--- config.mk ---
export PLATFORM = ihp-sg13g2
export DESIGN_NAME = cacheline_adaptor
export DESIGN_NICKNAME = d
export VERILOG_FILES = /design/src/rtl/cacheline_adaptor.sv
export SDC_FILE = /design/constraint.sdc
export NUM_CORES = 1
export LEC_CHECK = 0
export BUFFER_PORTS_ARGS = -buffer_cell sg13g2_buf_2
export CORE_MARGIN = 22
export CORE_UTILIZATION = 57
export DETAILED_ROUTE_END_ITERATION = 10
export PLACE_DENSITY = 0.89
export SETUP_SLACK_MARGIN = 0.3
export SLEW_MARGIN = 20
export SYNTH_ARGS = -nofsm -noshare
export SYNTH_HDL_FRONTEND = slang
export SYNTH_SLANG_ARGS = --single-unit
--- constraint.sdc ---
create_clock -name clk -period 2.6 [get_ports clk]
set_clock_uncertainty 0.2 [all_clocks]
set_input_delay 0.39 -clock clk [delete_from_list [all_inputs] [get_ports clk]]
set_output_delay 0.39 -clock clk [all_outputs]
set_load 0.05 [all_outputs]
--- src/rtl/cacheline_adaptor.sv ---
// Cache-line <-> memory-burst adaptor: splits write-backs into beats and assembles fills.
// Optional macro CACHELINE_ADAPTOR_ALIGN_EN zeroes address_o[4:0].
module cacheline_adaptor #(
   parameter int unsigned LINE_W  = 256,
   parameter int unsigned BURST_W = 64
) (
   input  logic               clk,
   input  logic               reset_n,
   input  logic [LINE_W-1:0]  line_i,
   output logic [LINE_W-1:0]  line_o,
   input  logic [31:0]        address_i,
   input  logic               read_i,
   input  logic               write_i,
   output logic               resp_o,
   input  logic [BURST_W-1:0] burst_i,
   output logic [BURST_W-1:0] burst_o,
   output logic [31:0]        address_o,
   output logic               read_o,
   output logic               write_o,
   input  logic               resp_i
);

   localparam int unsigned BURSTS = LINE_W / BURST_W;
   localparam int unsigned CNT_W  = (BURSTS > 1) ? $clog2(BURSTS) : 1;

   typedef enum logic [1:0] {IDLE, READ, WRITE, DONE} state_t;

   state_t             state;
   state_t             state_next;
   logic [CNT_W-1:0]   cnt;
   logic [31:0]        addr_q;
   logic [LINE_W-1:0]  line_q;
   logic               last_beat;

   assign last_beat = resp_i && (cnt == CNT_W'(BURSTS - 1));

   // Next-state logic; read_i has priority over write_i
   always_comb begin
      state_next = state;
      case (state)
         IDLE: begin
            if (read_i)
               state_next = READ;
            else if (write_i)
               state_next = WRITE;
         end
         READ:    if (last_beat) state_next = DONE;
         WRITE:   if (last_beat) state_next = DONE;
         DONE:    state_next = IDLE;
         default: state_next = IDLE;
      endcase
   end

   // State register; strobes are registered from the next state
   always_ff @(posedge clk or negedge reset_n) begin
      if (!reset_n) begin
         state   <= IDLE;
         read_o  <= 1'b0;
         write_o <= 1'b0;
         resp_o  <= 1'b0;
      end else begin
         state   <= state_next;
         read_o  <= (state_next == READ);
         write_o <= (state_next == WRITE);
         resp_o  <= (state_next == DONE);
      end
   end

   // Request latching, beat counter and fill-line assembly
   always_ff @(posedge clk or negedge reset_n) begin
      if (!reset_n) begin
         cnt    <= '0;
         addr_q <= '0;
         line_q <= '0;
         line_o <= '0;
      end else begin
         case (state)
            IDLE: begin
               if (read_i) begin
                  addr_q <= address_i;
                  cnt    <= '0;
               end else if (write_i) begin
                  addr_q <= address_i;
                  line_q <= line_i;
                  cnt    <= '0;
               end
            end
            READ: begin
               if (resp_i) begin
                  line_o[BURST_W*cnt +: BURST_W] <= burst_i;
                  cnt                            <= cnt + CNT_W'(1);
               end
            end
            WRITE: begin
               if (resp_i)
                  cnt <= cnt + CNT_W'(1);
            end
            default: ;
         endcase
      end
   end

   // Write-back beat selected directly by the counter
   always_comb begin
      burst_o = '0;
      if (state == WRITE)
         burst_o = line_q[BURST_W*cnt +: BURST_W];
   end

`ifdef CACHELINE_ADAPTOR_ALIGN_EN
   assign address_o = {addr_q[31:5], 5'b0};
`else
   assign address_o = addr_q;
`endif

endmodule
# After elaboration in Yosys (flattened, before gate mapping)
# Cells that the tools add are included.
# totals
rom_bits	0
wordCells	44
out_inout_bits	355
regBits	551
latchBits	0
ram_bits	0
n_memories	0
inputBits	357
# op_classes
shift	3
mul	0
n_reduce_logical	9
eq_ne	9
n_lt_le_gt_ge	0
addsub	2
n_mux	12
div	0
bitwise	1
# op_table
cell	count
$bwmux W256	1
$shift A64 B34 Y256 const A	1
$shiftx A256 B9 Y64	1
$shiftx A64 B34 Y256	1
$mux W32	2
$mux W64	1
$neg A8 Y34	1
$mux W2	6
$eq A2 B2 Y1 const B	5
$pmux W2 S3	1
$reduce_and A3 Y1	2
$eq A2 B1 Y1 const B	2
$pmux W2 S2	1
$reduce_and A2 Y1	2
$reduce_bool A2 Y1	2
$ne A3 B3 Y1 const B	1
$add A2 B1 Y2 const B	1
$logic_not A2 Y1	1
$ne A2 B1 Y1 const B	1
$reduce_or A2 Y1	1
$logic_and A1 B1 Y1	1
$not A1 Y1	1

# Depth between registers and ports, before layout
# Gate-level depths: netlist of run 1.
# logic_depth
word_depth	5
ltp_mapped	8
ltp_nobuf	3

# Worst setup path before layout of run 1
# Ideal clock, no wire load.
# synth_path
path_kind	register to output
start	register cnt[0]
end	output port burst_o[25]
arrival_time_ps	955
path_stages_with_launch	6
setup_slack_ps	1055
t_required_ps	2010
cell_sequence	dfrbpq_1 -> buf_4 -> buf_8 -> buf_4 -> mux4_1 -> and2_1
# synth_via
elab_chain_cells	2
# synth_lines
item	line_no	rtl
from (decl)	30	logic [CNT_W-1:0] cnt;
from (signal assigned)	91	cnt <= cnt + CNT_W'(1);
from (signal assigned)	96	cnt <= cnt + CNT_W'(1);
$shiftx A256 B9 Y64	107	burst_o = line_q[BURST_W*cnt +: BURST_W];
$mux W64	106	if (state == WRITE)
to (decl)	16	output logic [BURST_W-1:0] burst_o,
# No other way between the ends.

# Final worst setup path of run 1
# layout_path
start	register cnt[0]
end	output port burst_o[43]
# The elaborated chain is that of the path after synthesis.

==> results of run 1 <==
power by group through the flow:
stage	clock network, mW	logic (mW)	registers (mW)
final	8.30	13.3	19.6
after floorplan	0	5.34	22.0
after global placement	0	11.7	18.9
after CTS	8.03	12.6	19.1
after detailed placement	0	12.0	19.0
after global routing	8.52	13.7	19.8
per-layer routing:
layer   up-vias  global-route usage  part of all wire
Metal5        -                   0            0.0021
Metal3     1654              0.2674              0.41
Metal1     8012                   -                 -
Metal4       34             0.02160              0.10
Metal2    10305              0.4666              0.48
worst paths after layout:
kind / slack (ns) / end
worst max-delay path: 0.36 / burst_o[43]
min in group asynchronous: 0.08 / line_q[118]
worst min register to register: 0.12 / line_o[34]
worst min-delay path: 0.07 / state[1]
worst max register to register: 0.71 / line_o[108]
max in group asynchronous: 1.19 / line_q[169]
registers in the layout, indices dropped and copies added (netlist names):
signal	cells
write_o	1
state	2
address_o	32
line_o	256
resp_o	1
cnt	2
line_q	256
read_o	1
final cells by class:
| class | count | area share |
|---|---|---|
| Sequential cell | 551 | 0.4587 |
| Inverter | 2 | 0.0001850 |
| Multi-Input combinational cell | 702 | 0.2245 |
| Clock buffer | 97 | 0.07439 |
| Clock inverter | 1 | 0.00009249 |
| Timing Repair Buffer | 1299 | 0.2421 |
kinds of logic (layout without fill, tap and decap cells):
family,Yosys count,count (layout)
buf+inv,93,1399
simple gates,87,87
mux,609,609
flops,551,551
compound gates,5,5
xor+xnor,1,1
cells in the mapped netlist, types with 2 or more instances:
library cell and count:
mux4_1 64, buf_4 17, buf_2 19, nor3_2 4, nor2b_1 2, buf_8 49
nand3_1 2, a221oi_1 2, buf_1 3, a21oi_1 2, nand2_1 4, dfrbpq_1 551
nor2_1 3, mux2_1 545, or2_1 3, inv_1 2, buf_16 3, and2_1 66
tightest hold or removal path, stage by stage:
cell and delay (ns):
buf_2 0.07, a21oi_1 0.11, nand2_1 0.05
timing repair:
| item | 4_1_cts | 5_1_grt |
|---|---|---|
| resized for setup | 5 | 15 |
| hold endpoints to repair | 523 | 1 |
| setup endpoints to repair | 35 | 57 |
| hold buffers | 352 | 1 |
cells in the final DEF (no fill, tap or decap), drive strengths merged:
cell type    count
buf           1043
dfrbpq         551
mux2           545
dlygate4sd3    353
and2            66
mux4            64
nand2            4
nor3             4
nor2             3
or2              3
inv              3
a21oi            2
a221oi           2
nand3            2
nor2b            2
nand4            1
nand3b           1
a22oi            1
xor2             1
nand2b           1
per-stage QoR:
stage,utilization,hold WS (ns)
finish,0.8100,0.07028
global route,0.8100,0.03158
floorplan,-,0.09870
CTS,0.8092,0.007288
detailed placement,0.6695,0.1085
global placement,0.6695,0.1074
==> results.sh, run 1 <==
export IMPL_fill_cells=1807
export IMPL_timing_rr_start="state[0]"
export IMPL_crit_type="reg -> out"
export IMPL_cts_buffers=86
export IMPL_switchingPower_mw=12.91
export IMPL_cts_tree="done"
export IMPL_taps=0
export IMPL_cp_slowest_cell="mux4_1"
export IMPL_hold_path_class="in -> reg"
export IMPL_setup_slack_ns=0.3640
export IMPL_fp_row_count=71
export IMPL_cts_sinks=551
export IMPL_grt_pass1_vias=19417
export IMPL_drc_errors=0
export IMPL_status="finished, violations left"
export IMPL_wire_per_inst_um=56.01
export IMPL_vias=20005
export IMPL_grt_max_degree=17
export IMPL_fin_area_mm2=0.05885
export IMPL_ant_nets=0
export IMPL_powerDensity_mw_per_mm2=700.7
export IMPL_synth_compound_area_frac=0.001383
export IMPL_die_w_um=315.3
export IMPL_dp_cells=2201
export IMPL_rsz0062_at_grt="true"
export IMPL_synth_seq_cells=551
export IMPL_grt_antenna_before_repair=0
export IMPL_path_clk_slew_ns=0.03
export IMPL_cp_startpoint="cnt[0]"
export IMPL_synth_cell_area_mm2=0.04195
export IMPL_synth_area_mux_share=0.2939
export IMPL_die_area_mm2=0.09940
export IMPL_crit_path_end_kind="output port"
export IMPL_hold_depth=3
export IMPL_yosys_area_share_xor_xnor=0.0003460
export IMPL_clockRootBuffer="buf_8"
export IMPL_pre_cts_ws_ns=0.5991
export IMPL_cp_num_buf_inv=4
export IMPL_synthSimpleGateAreaFrac=0.01933
export IMPL_place_hpwl_um=83470
export IMPL_synth_area_per_cell_um2=31.16
export IMPL_violations="max-fanout violations"
export IMPL_pwr_share_seq=0.476
export IMPL_synth_comb_area_leader="multiplexers"
export IMPL_cp_max_fo=8
export IMPL_multi_input_comb_area_mm2=0.01321
export IMPL_ys_flop_type="dfrbpq_1"
export IMPL_placement_io_buffers=711
export IMPL_wl_metal2_um=71990
export IMPL_setup_viol=0
export IMPL_cpLargestDelayFamily="buffers and inverters"
export IMPL_drv_cap=0
export IMPL_finalNonFillerCells=2652
export IMPL_drv_slew=0
export IMPL_cts_buffer_depth=3
export IMPL_start_kind="flop"
export IMPL_finalHoldViolations=0
export IMPL_cp_depth=6
export IMPL_fin_crit_ns=2.236
export IMPL_switching_share=0.3130
export IMPL_drt_iter0_markers=2071
export IMPL_crit_chain="buf_8 -> buf_2 -> buf_8 -> mux4_1 -> and2_1 -> buf_2"
export IMPL_pwr_share_clk=0.201
export IMPL_diodes=0
export IMPL_placed_area_mm2=0.04864
export IMPL_worstRegToRegCells=4
export IMPL_synth_top_cell_area_share=0.6435
export IMPL_syn_to_final_growth_pct=40.30
export IMPL_cp_arrival_ns=1.65
export IMPL_cts_setup_buffers=0
export IMPL_yosys_top_cells_area="dfrbpq_1 64%, mux2_1 24%, mux4_1 5.8%, buf_8 2.8%, and2_1 1.4%"
export IMPL_leakage_nw=1615
export IMPL_vias_per_cell=7.543
export IMPL_drive_above_1_share=0.3269
export IMPL_fmax_mhz=447.2
export IMPL_drv_fanout=1
export IMPL_clk_latency_ns=0.40
export IMPL_yosysWarnings=1
export IMPL_wl_metal3_um=61420
export IMPL_power_mw=41.24
export IMPL_worst_path_largest_cell_delay_ns=0.28
export IMPL_htree_levels=4
export IMPL_firstDrtPassIters=5
export IMPL_die_y_um=315.3
export IMPL_seq_area_frac_synth=0.6435
export IMPL_grtUsageTotal=0.1831
export IMPL_combPwrFrac=0.323
export IMPL_cp_required_ns=2.01
export IMPL_holdCritStartpoint="write_i"
export IMPL_finalCritPeriodShare=0.8600
export IMPL_grt_overflow=0
export IMPL_ys_types=23
export IMPL_synth_nets=1703
export IMPL_routed_wl_um=148500
export IMPL_io_pins=712
export IMPL_seq_area_mm2=0.02699
export IMPL_grt_pass1_wl_um=196500
export IMPL_fin_nets=2999
export IMPL_p_int_mw=28.33
export IMPL_fin_tns_setup_ns=0
export IMPL_metal4_length_um=14800
export IMPL_tightest_slew_ns=0.4617
export IMPL_ir_drop_mv=9.361
export IMPL_synth_largest_area_cell="dfrbpq_1"
export IMPL_gp_congestion=0.6578
export IMPL_start_util=0.5773
export IMPL_maxSlewHeadroom=0.8159
export IMPL_synthCells=1346
export IMPL_core_area_mm2=0.07266
(Power assumes the default switching activity.)
==> inputs of run 2 (changes only) <==
Settings changed: CORE_ASPECT_RATIO from default to 2, CORE_MARGIN 22 to 20.
==> results.sh, run 2 (synthesis gave the netlist of run 1 again) <==
export IMPL_cts_buffers=86
export IMPL_grt_pass1_vias=16408
export IMPL_grt_antenna_before_repair=0
export IMPL_die_w_um=231.8
export IMPL_clk_latency_ns=0.32
export IMPL_drt_iter0_markers=1055
export IMPL_wl_metal2_um=55140
export IMPL_violations="max-fanout violations"
export IMPL_cp_slowest_cell="dfrbpq_1"
export IMPL_ir_drop_mv=9.536
export IMPL_finalCritPeriodShare=0.8319
export IMPL_path_clk_slew_ns=0.02
export IMPL_diodes=0
export IMPL_leakage_nw=1773
export IMPL_fin_area_mm2=0.05303
export IMPL_critPathMostFrequentCell="buf_2"
export IMPL_fin_crit_ns=2.163
export IMPL_final_cell_mix="745 x buf_2, 550 x dfrbpq_1, 545 x mux2_1, 197 x buf_1, 97 x buf_16"
export IMPL_powerDensity_mw_per_mm2=745.7
export IMPL_grt_pass1_wl_um=155500
export IMPL_core_area_mm2=0.07239
export IMPL_htree_levels=4
export IMPL_die_y_um=423.6
export IMPL_routed_wl_um=110700
export IMPL_cts_tree="done"
export IMPL_power_mw=39.54
export IMPL_taps=0
export IMPL_drc_errors=0
export IMPL_ant_nets=0
export IMPL_placed_area_mm2=0.04859
export IMPL_fin_nets=2653
export IMPL_firstDrtPassIters=5
export IMPL_fill_cells=2458
export IMPL_place_hpwl_um=83680
export IMPL_cts_sinks=551
export IMPL_grt_overflow=0
export IMPL_maxSlewHeadroom=0.8044
export IMPL_grtUsageTotal=0.1438
export IMPL_crit_path_end_kind="output port"
export IMPL_crit_type="reg -> out"
export IMPL_drive_above_1_share=0.3725
export IMPL_cp_arrival_ns=1.57
export IMPL_wl_metal3_um=51930
export IMPL_fp_row_count=100
export IMPL_metal4_length_um=3575
export IMPL_tightest_slew_ns=0.4905
export IMPL_rsz0062_at_grt="false"
export IMPL_vias=15770
export IMPL_drv_cap=0
export IMPL_setup_viol=0
export IMPL_placement_io_buffers=711
export IMPL_fin_tns_setup_ns=0
export IMPL_die_area_mm2=0.09821
export IMPL_finalHoldViolations=0
export IMPL_layout_commonest_cell="buf_2"
export IMPL_cp_required_ns=2.01
export IMPL_vias_per_cell=6.839
export IMPL_drv_slew=0
export IMPL_start_util=0.5794
export IMPL_hold_path_class="in -> reg"
export IMPL_start_kind="flop"
export IMPL_drv_fanout=1
export IMPL_gp_congestion=0.6834
export IMPL_fmax_mhz=462.3
export IMPL_cts_buffer_depth=3
export IMPL_worst_path_largest_cell_delay_ns=0.25
export IMPL_crit_chain="nor2b_2 -> buf_2 -> buf_2 -> buf_1 -> and2_1 -> buf_2"
export IMPL_wire_per_inst_um=48.02
export IMPL_cp_max_fo=8
export IMPL_io_pins=712
export IMPL_clockRootBuffer="buf_16"
export IMPL_syn_to_final_growth_pct=26.42
export IMPL_grt_max_degree=17
export IMPL_status="finished, violations left"
==> run 2: cell count changes in the layout (fill, tap and decap cells not counted), sizes merged <==
| cell | delta |
|---|---|
| dlygate4sd3 | -353 |
| buf | +7 |
==> run 2: critical path, delay by kind of cell, from the launching register on <==
family,cells,cell delay (ns)
flip-flops,1,0.25
AND/OR/NAND/NOR,2,0.34
buffers and inverters,4,0.64
==> run 2: metrics by stage <==
stage                     worst slack, ns    util  hold WS (ns)  cells
after floorplan                     1.055       -       0.09870   1346
after detailed placement           0.5625  0.6712        0.1085   2206
final                              0.4371  0.7325       0.06151   2306
after global placement             0.6108  0.6712        0.1079   2206
after CTS                          0.2988  0.7321       0.01169   2304
after global routing               0.2892  0.7325      0.001464   2306
==> run 2: report_power, final <==
part	switching, mW	internal, mW	total, mW
clock	2.63	5.41	8.04
sequential	1.88	17.3	19.2
combinational	7.02	5.31	12.3
==> run 2: final timing paths <==
check	to	start	slack, ns	cells past startpoint
max	burst_o[12]	state[1]	0.44	6
max in group asynchronous	line_o[164]	reset_n	1.11	5
min	address_o[8]	address_i[8]	0.06	2
min reg2reg	line_q[75]	line_q[75]	0.11	1
min in group asynchronous	line_o[188]	reset_n	0.37	2
max reg2reg	line_o[83]	cnt[0]	0.64	7
==> run 2: layout make-up <==
type,instances,area [µm²],share of cell area
clock buffers,97,4400,0.08297
flip-flops and latches,551,26990,0.5091
multi-input cells,702,13210,0.2492
inverters,2,10.89,0.0002053
repair buffers,953,8402,0.1585
clock inverters,1,5.443,0.0001026
==> run 2: timing repair <==
item	in CTS	in global routing
setup buffers	0	2
endpoints found under the hold margin	0	0
resized for setup	2	6
hold buffers	0	0
endpoints found under the setup margin	17	31
==> run 2: routing by layer <==
metal	part of all wire	vias to the layer above	global-route usage
Metal1	-	7327	-
Metal2	0.50	7965	0.3453
Metal3	0.47	471	0.2351
Metal4	0.032	7	0.007239
Metal5	0.00073	-	0
==> inputs of run 3 (changes only) <==
Settings changed: CORE_UTILIZATION 57 to 53, PLACE_DENSITY 0.89 to 0.84.
Clock period 2.6 ns to 2.2 ns, I/O delays scaled along.
==> results.sh, run 3 (synthesis gave the netlist of run 1 again) <==
export IMPL_leakage_nw=1904
export IMPL_drv_cap=0
export IMPL_cts_sinks=551
export IMPL_vias_per_cell=7.200
export IMPL_highest_layer="Metal5"
export IMPL_cp_required_ns=2.20
export IMPL_finalHoldViolations=0
export IMPL_ir_drop_mv=13.27
export IMPL_fp_row_count=104
export IMPL_start_kind="input pin"
export IMPL_violations="max-fanout violations"
export IMPL_io_pins=712
export IMPL_cts_buffers=86
export IMPL_drv_slew=0
export IMPL_ant_nets=0
export IMPL_path_clk_slew_ns=0.03
export IMPL_cp_arrival_ns=1.86
export IMPL_placement_io_buffers=711
export IMPL_fmax_mhz=537.5
export IMPL_powerDensity_mw_per_mm2=812.5
export IMPL_cts_tree="done"
export IMPL_grtUsageTotal=0.1603
export IMPL_drv_fanout=1
export IMPL_core_area_mm2=0.07812
export IMPL_maxSlewHeadroom=0.8590
export IMPL_seq_area_mm2=0.02700
export IMPL_grt_pass1_wl_um=183800
export IMPL_wire_per_inst_um=52.68
export IMPL_setup_viol=0
export IMPL_setup_slack_ns=0.3396
export IMPL_place_hpwl_um=85380
export IMPL_crit_type="in -> reg"
export IMPL_grt_max_degree=17
export IMPL_wl_metal2_um=69760
export IMPL_wl_metal3_um=60920
export IMPL_fin_nets=3025
export IMPL_finalCritPeriodShare=0.8457
export IMPL_htree_levels=4
export IMPL_cp_max_fo=8
export IMPL_pre_cts_ws_ns=0.3182
export IMPL_grt_overflow=0
export IMPL_grt_pass1_vias=18973
export IMPL_tightest_slew_ns=0.3535
export IMPL_die_y_um=437.9
export IMPL_start_util=0.5370
export IMPL_drive_above_1_share=0.3376
export IMPL_gp_congestion=0.6845
export IMPL_switching_share=0.3065
export IMPL_final_cell_mix="689 x buf_2, 548 x dfrbpq_1, 545 x mux2_1, 352 x dlygate4sd3_1, 193 x buf_1"
export IMPL_cts_buffer_depth=3
export IMPL_layout_commonest_cell="buf_2"
export IMPL_status="finished, violations left"
export IMPL_syn_to_final_growth_pct=42.73
export IMPL_crit_path_end_kind="flop"
export IMPL_routed_wl_um=141100
export IMPL_drt_iter0_markers=1810
export IMPL_p_int_mw=33.73
export IMPL_rsz0062_at_grt="true"
export IMPL_combPwrFrac=0.325
export IMPL_diodes=0
export IMPL_fin_tns_setup_ns=0
export IMPL_metal4_length_um=10280
export IMPL_clockRootBuffer="buf_16"
export IMPL_pwr_share_clk=0.201
export IMPL_drc_errors=0
export IMPL_clk_latency_ns=0.32
export IMPL_die_area_mm2=0.1046
export IMPL_switchingPower_mw=14.91
export IMPL_die_w_um=238.9
export IMPL_fill_cells=2264
export IMPL_multi_input_comb_area_mm2=0.01325
export IMPL_taps=0
export IMPL_grt_antenna_before_repair=0
export IMPL_firstDrtPassIters=6
export IMPL_vias=19281
export IMPL_fin_crit_ns=1.860
export IMPL_hold_path_class="in -> reg"
export IMPL_pwr_share_seq=0.474
[run 3: worst max-delay path, cell delays in order]
cell,delay [ns]
dlygate4sd3_1,0.37
buf_2,0.12
nand3b_1,0.21
nor3_2,0.14
buf_8,0.12
buf_2,0.16
buf_2,0.20
mux2_1,0.20
[run 3: path summary, 6_finish.rpt]
| path | end | slack, ns | cells past startpoint | start |
|---|---|---|---|---|
| max in group asynchronous | line_q[161] | 0.91 | 5 | reset_n |
| min in group asynchronous | line_q[112] | 0.28 | 2 | reset_n |
| hold reg to reg | line_o[56] | 0.12 | 1 | line_o[56] |
| setup / recovery | line_o[94] | 0.34 | 8 | resp_i |
| hold / removal | line_q[95] | 0.08 | 2 | line_i[95] |
| setup reg to reg | line_o[94] | 0.35 | 8 | cnt[0] |
[run 3: power groups by stage]
stage	Sequential [mW]	Clock [mW]	Combinational, mW
2_1_floorplan	26.0	0	6.31
3_3_place_gp	22.4	0	13.9
3_5_place_dp	22.5	0	14.2
4_1_cts	22.5	9.50	14.9
5_1_grt	23.3	9.99	16.3
6_report	23.1	9.75	15.8
[run 3: what timing repair did]
action	4_1_cts	5_1_grt
endpoints found under the setup margin	64	63
setup buffers	1	6
hold endpoints to repair	472	12
pin swaps	0	1
gates resized for setup	36	109
hold buffers	346	6
[run 3: per-layer routing]
metal / GRT usage / vias up
Metal5: 0 / -
Metal1: - / 8070
Metal3: 0.2454 / 1229
Metal2: 0.4025 / 9960
Metal4: 0.01169 / 22
[run 3: layout make-up]
cell class	count	area share
Clock buffer	97	0.07349
Timing Repair Buffer	1325	0.2540
Inverter	2	0.0001818
Multi-Input combinational cell	702	0.2213
Sequential cell	551	0.4510
Clock inverter	1	0.00009092
[run 3: metrics by stage]
stage / utilization / instances / instance area [µm²] / hold slack, ns / power, mW
2_1_floorplan: - / 1346 / 41950 / 0.09870 / 32.30
3_3_place_gp: 0.6252 / 2221 / 48840 / 0.1072 / 36.30
3_5_place_dp: 0.6252 / 2221 / 48840 / 0.1086 / 36.75
4_1_cts: 0.7558 / 2666 / 59040 / 0.0008954 / 46.90
5_1_grt: 0.7664 / 2678 / 59870 / 0.01500 / 49.50
6_report: 0.7664 / 2678 / 59870 / 0.08136 / 48.64
